--- src/rtl/s2_regfile_stage_pkg.sv ---
// Shared pipeline constants and types used by the stage registers.
// Latency: n/a (declarations only).
// Backpressure: n/a; the pipeline has no stall or flush.
package s2_regfile_stage_pkg;

  localparam int PL_DATA_WIDTH = 32;  // default datapath / register width
  localparam int PL_NUM_REGS   = 32;  // default register-file depth
  localparam int REG_ADDR_W    = 5;   // register select width
  localparam int ALU_OP_W      = 3;   // ALU opcode width
  localparam int IMM_W         = 16;  // raw immediate width

  // Control fields forwarded unchanged from stage 1 into stage 2.
  typedef struct packed {
    logic [REG_ADDR_W-1:0] write_sel;
    logic                  data_source;
    logic                  write_en;
    logic [ALU_OP_W-1:0]   alu_op;
  } ctrl_t;

endpackage

--- src/rtl/regfile_2r1w.sv ---
// Register file: two combinational read ports, one clocked write port, r0 hard-wired to zero.
// Latency: reads are combinational (0 cycles); writes land on the rising edge.
// Backpressure: none; a write is accepted every cycle it is requested.
// Ports: clk/rst; rsel1_i/rsel2_i read selects -> rdata1_o/rdata2_o;
//        wsel_i/wdata_i/we_i write port, also bypassed onto matching read ports.
module regfile_2r1w
  import s2_regfile_stage_pkg::*;
#(
  parameter int DATA_WIDTH = PL_DATA_WIDTH,
  parameter int NUM_REGS   = PL_NUM_REGS
) (
  input  logic                  clk,
  input  logic                  rst,
  input  logic [REG_ADDR_W-1:0] rsel1_i,
  input  logic [REG_ADDR_W-1:0] rsel2_i,
  input  logic [REG_ADDR_W-1:0] wsel_i,
  input  logic [DATA_WIDTH-1:0] wdata_i,
  input  logic                  we_i,
  output logic [DATA_WIDTH-1:0] rdata1_o,
  output logic [DATA_WIDTH-1:0] rdata2_o
);

  logic [DATA_WIDTH-1:0] mem_q [NUM_REGS];
  logic                  wr_ok;

  // A write to r0 (or past the end of the file) is neither stored nor bypassed.
  assign wr_ok = we_i && (wsel_i != '0) && (32'(wsel_i) < NUM_REGS);

  always_ff @(posedge clk or posedge rst) begin
    if (rst) begin
      for (int i = 0; i < NUM_REGS; i++) mem_q[i] <= '0;
    end else if (wr_ok) begin
      mem_q[wsel_i] <= wdata_i;
    end
  end

  // Bypass wins over the stored entry so the consumer never sees stale data
  // for a register being written in the same cycle.
  always_comb begin
    rdata1_o = '0;
    if (rsel1_i != '0 && 32'(rsel1_i) < NUM_REGS) rdata1_o = mem_q[rsel1_i];
    if (wr_ok && wsel_i == rsel1_i)                rdata1_o = wdata_i;
  end

  always_comb begin
    rdata2_o = '0;
    if (rsel2_i != '0 && 32'(rsel2_i) < NUM_REGS) rdata2_o = mem_q[rsel2_i];
    if (wr_ok && wsel_i == rsel2_i)                rdata2_o = wdata_i;
  end

endmodule

--- src/rtl/s2_regfile_stage.sv ---
// Pipeline stage 2: register-file read, immediate sign extension, control forwarding.
// Latency: 1 cycle from stage-1 inputs to _S2 outputs.
// Backpressure: none; the stage advances every cycle out of reset.
// Ports: clk/rst; ReadSelect1/2, WriteSelect_S1, Immediate_S1, DataSource_S1,
//        WriteEnable_S1, AluOp_S1 from stage 1; WriteSelect_WB/WriteData_WB/WriteEnable_WB
//        writeback; registered ReadData1/2_S2, Immediate_S2 and forwarded control _S2.
module s2_regfile_stage
  import s2_regfile_stage_pkg::*;
#(
  parameter int DATA_WIDTH = PL_DATA_WIDTH,
  parameter int NUM_REGS   = PL_NUM_REGS
) (
  input  logic                  clk,
  input  logic                  rst,
  input  logic [REG_ADDR_W-1:0] ReadSelect1,
  input  logic [REG_ADDR_W-1:0] ReadSelect2,
  input  logic [REG_ADDR_W-1:0] WriteSelect_S1,
  input  logic [IMM_W-1:0]      Immediate_S1,
  input  logic                  DataSource_S1,
  input  logic                  WriteEnable_S1,
  input  logic [ALU_OP_W-1:0]   AluOp_S1,
  input  logic [REG_ADDR_W-1:0] WriteSelect_WB,
  input  logic [DATA_WIDTH-1:0] WriteData_WB,
  input  logic                  WriteEnable_WB,
  output logic [DATA_WIDTH-1:0] ReadData1_S2,
  output logic [DATA_WIDTH-1:0] ReadData2_S2,
  output logic [DATA_WIDTH-1:0] Immediate_S2,
  output logic [REG_ADDR_W-1:0] WriteSelect_S2,
  output logic                  DataSource_S2,
  output logic                  WriteEnable_S2,
  output logic [ALU_OP_W-1:0]   AluOp_S2
);

  logic [DATA_WIDTH-1:0] rd1_d, rd2_d, imm_d;
  logic [DATA_WIDTH-1:0] rd1_q, rd2_q, imm_q;
  ctrl_t                 ctrl_d, ctrl_q;

  regfile_2r1w #(
    .DATA_WIDTH (DATA_WIDTH),
    .NUM_REGS   (NUM_REGS)
  ) u_rf (
    .clk      (clk),
    .rst      (rst),
    .rsel1_i  (ReadSelect1),
    .rsel2_i  (ReadSelect2),
    .wsel_i   (WriteSelect_WB),
    .wdata_i  (WriteData_WB),
    .we_i     (WriteEnable_WB),
    .rdata1_o (rd1_d),
    .rdata2_o (rd2_d)
  );

  always_comb begin
    imm_d              = {{(DATA_WIDTH-IMM_W){Immediate_S1[IMM_W-1]}}, Immediate_S1};
    ctrl_d             = '0;
    ctrl_d.write_sel   = WriteSelect_S1;
    ctrl_d.data_source = DataSource_S1;
    ctrl_d.write_en    = WriteEnable_S1;
    ctrl_d.alu_op      = AluOp_S1;
  end

  always_ff @(posedge clk or posedge rst) begin
    if (rst) begin
      rd1_q  <= '0;
      rd2_q  <= '0;
      imm_q  <= '0;
      ctrl_q <= '0;
    end else begin
      rd1_q  <= rd1_d;
      rd2_q  <= rd2_d;
      imm_q  <= imm_d;
      ctrl_q <= ctrl_d;
    end
  end

  assign ReadData1_S2   = rd1_q;
  assign ReadData2_S2   = rd2_q;
  assign Immediate_S2   = imm_q;
  assign WriteSelect_S2 = ctrl_q.write_sel;
  assign DataSource_S2  = ctrl_q.data_source;
  assign WriteEnable_S2 = ctrl_q.write_en;
  assign AluOp_S2       = ctrl_q.alu_op;

endmodule

--- config.mk ---
export PLATFORM = asap7
export DESIGN_NAME = s2_regfile_stage
export DESIGN_NICKNAME = d
export VERILOG_FILES = /design/src/rtl/s2_regfile_stage_pkg.sv /design/src/rtl/regfile_2r1w.sv /design/src/rtl/s2_regfile_stage.sv
export SDC_FILE = /design/constraint.sdc
export NUM_CORES = 2
export LEC_CHECK = 0
export ABC_AREA = 1
export BUFFER_PORTS_ARGS = -buffer_cell BUFx4_ASAP7_75t_R
export CORE_ASPECT_RATIO = 1.1
export CORE_MARGIN = 0.75
export CORE_UTILIZATION = 40
export CORNER = WC
export DETAILED_ROUTE_END_ITERATION = 6
export GPL_TIMING_DRIVEN = 0
export PLACE_DENSITY = 0.61
export SETUP_SLACK_MARGIN = 10.0
export SLEW_MARGIN = 20
export SYNTH_ARGS = -nofsm -noshare
export SYNTH_HDL_FRONTEND = slang
export SYNTH_SLANG_ARGS = --single-unit
--- constraint.sdc ---
# times in ps, capacitances in fF
create_clock -name clk -period 7820 [get_ports clk]
set_clock_uncertainty 10 [all_clocks]
set_input_delay 2346 -clock clk [delete_from_list [all_inputs] [get_ports clk]]
set_output_delay 2346 -clock clk [all_outputs]
set_load 1 [all_outputs]
==> results.py <==
metrics = {
    "synth": {
        "yosys.area.top_type_share": 0.376,
        "synth_top_area_cell": "DFFASRHQNx1",
        "synth_seq_cells": 1082,
        "yosys.area_share.adder": 0,
        "syn_area_per_cell_sq_um": 0.128,
        "synth.distinct_cells": 26,
        "synth_compound_area_frac": 0.282,
        "yosysWarnings": 1,
        "synth_cells": 8491,
        "ys_seq_area_frac": 0.376,
        "synth-simple-area-share": 0.256,
        "synth_area_leaders": "DFFASRHQNx1, OAI21x1, NAND2x1",
        "synth_xor_area_frac": 0.00151,
        "syn_area_sq_um": 1090,
        "synth_comb_area_leader": "compound AO/OA/AOI/OAI gates",
    },
    "cells_and_area": {
        "antennaDiodeCount": 0,
        "drive_gt1_frac": 0.202,
        "finalNonFillerCells": 10400,
        "syn_to_final_growth_pct": 11.8,
        "fin_nets": 9910,
        "fillers": 14000,
    },
    "timing": {
        "hold_violations": 0,
        "finalWorstSetupSlack_ps": 5067,
        "post-route-period-util": 0.352,
        "slew_headroom": 0.286,
        "tns_ps": 0,
        "fin_crit_ps": 2753,
        "finalSetupViolCount": 0,
        "timing.fmax_ghz": 0.363,
        "worstMarginPinSlew_ps": 229,
        "slew_viol_final": 0,
        "grt_setup_unrepaired": "false",
    },
    "clocking": {
        "tritoncts": "built",
        "post_cts.repair.setup_buffers": 0,
        "clk_path_buf_depth": 3,
        "path_clk_slew_ps": 25,
        "clock_latency_ps": 144,
        "cts_buffers": 69,
        "cts_sinks": 1082,
        "h-tree-depth": 3,
        "cts_resized": 0,
        "hold_buffers": 0,
        "cts_root_buf": "BUFx16f",
    },
    "routing": {
        "viasPerCell": 8.48,
        "postRouteAntennaNets": 0,
        "drtIter0Drc": 1665,
        "wl_per_cell_um": 4.00,
        "dr.pass1.iters": 5,
        "drc": 0,
        "routed_wl_um": 41600,
        "via_count": 88200,
    },
    "floorplanning": {
        "ioPinCount": 182,
        "core_sq_um": 2710,
        "die_y_um": 56.3,
        "die_area_sq_um": 2890,
        "row_count": 202,
        "die_w_um": 51.3,
        "start_util": 0.402,
    },
    "worst_setup_path": {
        "critPathMaxFanout": 10,
        "startpoint_type": "input port",
        "crit_arrival_ps": 2841,
        "cp.required_ps": 7908,
        "critPathKind": "in -> reg",
        "endpoint_kind": "flop",
    },
    "power": {
        "power_density_nw_per_um2": 354,
        "combPwrFrac": 0.325,
        "ir_worst_vdd_mv": 0.225,
        "power.share.clock": 0.311,
        "power.switching_uw": 145,
        "netSwitchingFraction": 0.337,
        "p_int_uw": 274,
        "seq_power_share": 0.364,
        "leakage_nw": 11800,
    },
    "global_route": {
        "grt_first_pass_wirelength_um": 55200,
        "grt_pass1_vias": 74100,
        "grt_overflow_total": 0,
        "grt_use_total": 0.168,
        "grt_max_degree": 34,
    },
    "place": {
        "port_buffers": 150,
        "dp_cells": 10300,
        "dp_hpwl_um": 32000,
        "gp_congestion": 0.668,
        "pre_cts_slack_ps": 4951,
    },
    "outcome": {
        "status": "finished, final reports clean",
    },
    "job": {
        "cap_violations": 0,
    },
    "worst_hold_path": {
        "hold_path_class": "reg -> reg",
    },
}
-- routing by layer --
metal,share of wire,wire (um),up-vias,track usage
M5,0.044,1840,36,0.0479
M4,0.14,5850,1122,0.0631
M1,-,-,28700,-
M7,0.0012,50,-,0.00172
M2,0.31,13000,50600,0.352
M6,0.00094,39,11,0.000107
M3,0.50,20800,7727,0.357
-- Yosys cell counts --
cell type / instances
AND2x2: 387
OA21x2: 510
NAND3x1: 131
BUFx4f: 30
INVx1: 739
NAND2x1: 1306
AO21x1: 708
XNOR2x1: 3
XOR2x2: 4
XNOR2x2: 3
AOI211x1: 49
AOI21x1: 465
AND3x1: 43
BUFx4: 10
BUFx6f: 9
INVx2: 7
TIEHIx1: 1
NOR2x1: 1162
INVx3: 3
BUFx5: 18
OAI21x1: 1123
BUFx2: 511
BUFx3: 155
NAND2x2: 31
AND4x1: 1
DFFASRHQNx1: 1082
-- cell type report --
cell class | count | area (sq um) | area share
Tie cell | 1082 | 47.3 | 0.0388
Buffer | 733 | 58.7 | 0.0482
Multi-Input combinational cell | 5926 | 589 | 0.483
Inverter | 749 | 33.0 | 0.0271
Clock buffer | 94 | 34.9 | 0.0287
Sequential cell | 1082 | 410 | 0.336
Timing Repair Buffer | 191 | 28.3 | 0.0232
Clock inverter | 33 | 3.56 | 0.00292
Tap cell | 506 | 14.8 | 0.0121
-- worst paths after layout --
kind | startpoint | slack [ps] | depth (start not counted) | endpoint
max | ReadSelect1[0] | 5067 | 10 | ReadData1_S2[13]
min | u_rf.mem_q[615] | 98 | 2 | u_rf.mem_q[615]
max reg2reg | u_rf.mem_q[588] | 7419 | 6 | ReadData2_S2[12]
min reg2reg | u_rf.mem_q[615] | 98 | 2 | u_rf.mem_q[615]
max in group asynchronous | rst | 5136 | 9 | u_rf.mem_q[758]
min in group asynchronous | rst | 2220 | 2 | Immediate_S2[1]
-- sequential cells by signal, indices dropped and copies added, names as in the netlist --
name / flops
u_rf.mem_q: 992
ReadData1_S2: 32
ReadData2_S2: 32
Immediate_S2: 16
WriteSelect_S2: 5
AluOp_S2: 3
DataSource_S2: 1
WriteEnable_S2: 1
-- kinds of logic after synthesis --
group / count (synthesis)
and+or+nand+nor: 3061
AOI/OAI and AO/OA: 2855
buffers and inverters: 1482
DFF: 1082
xor gates and xnor gates: 10
other: 1
-- cells in the final DEF, fill, tap and decap left out, drive strengths merged, types with 2 or more instances in the layout --
cell       count
NAND2       1337
NOR2        1162
OAI21       1123
DFFASRHQN   1082
TIEHI       1082
BUF         1018
INV          780
AO21         708
OA21         510
AOI21        465
AND2         387
NAND3        131
AOI211        49
AND3          43
XNOR2          6
XOR2           4
CKINVDC        2
-- power groups by stage --
stage,sequential (mW),combinational (mW),clock [mW]
3_3_place_gp,0.170,0.134,0
4_1_cts,0.157,0.138,0.134
5_1_grt,0.158,0.145,0.138
6_report,0.157,0.140,0.134
2_1_floorplan,0.165,0.113,0
3_5_place_dp,0.159,0.137,0
-- stage by stage --
stage	util	hold slack (ps)	total power [mW]	instance area, sq um
final	0.450	97.7	0.432	1220
after global routing	0.450	100	0.441	1220
after CTS	0.450	97.6	0.429	1220
after detailed placement	0.435	96.5	0.296	1180
after global placement	0.431	97.0	0.304	1170
after floorplan	-	93.6	0.278	1140
-- critical path: stages --
cell,delay [ps]
BUFx4f,33
INVx2,54
BUFx4f,70
BUFx2,91
OAI21x1,32
OAI21x1,25
OAI21x1,21
NOR2x1,45
OAI21x1,48
OAI21x1,39
Note: power is estimated with default switching activity, not from simulation.
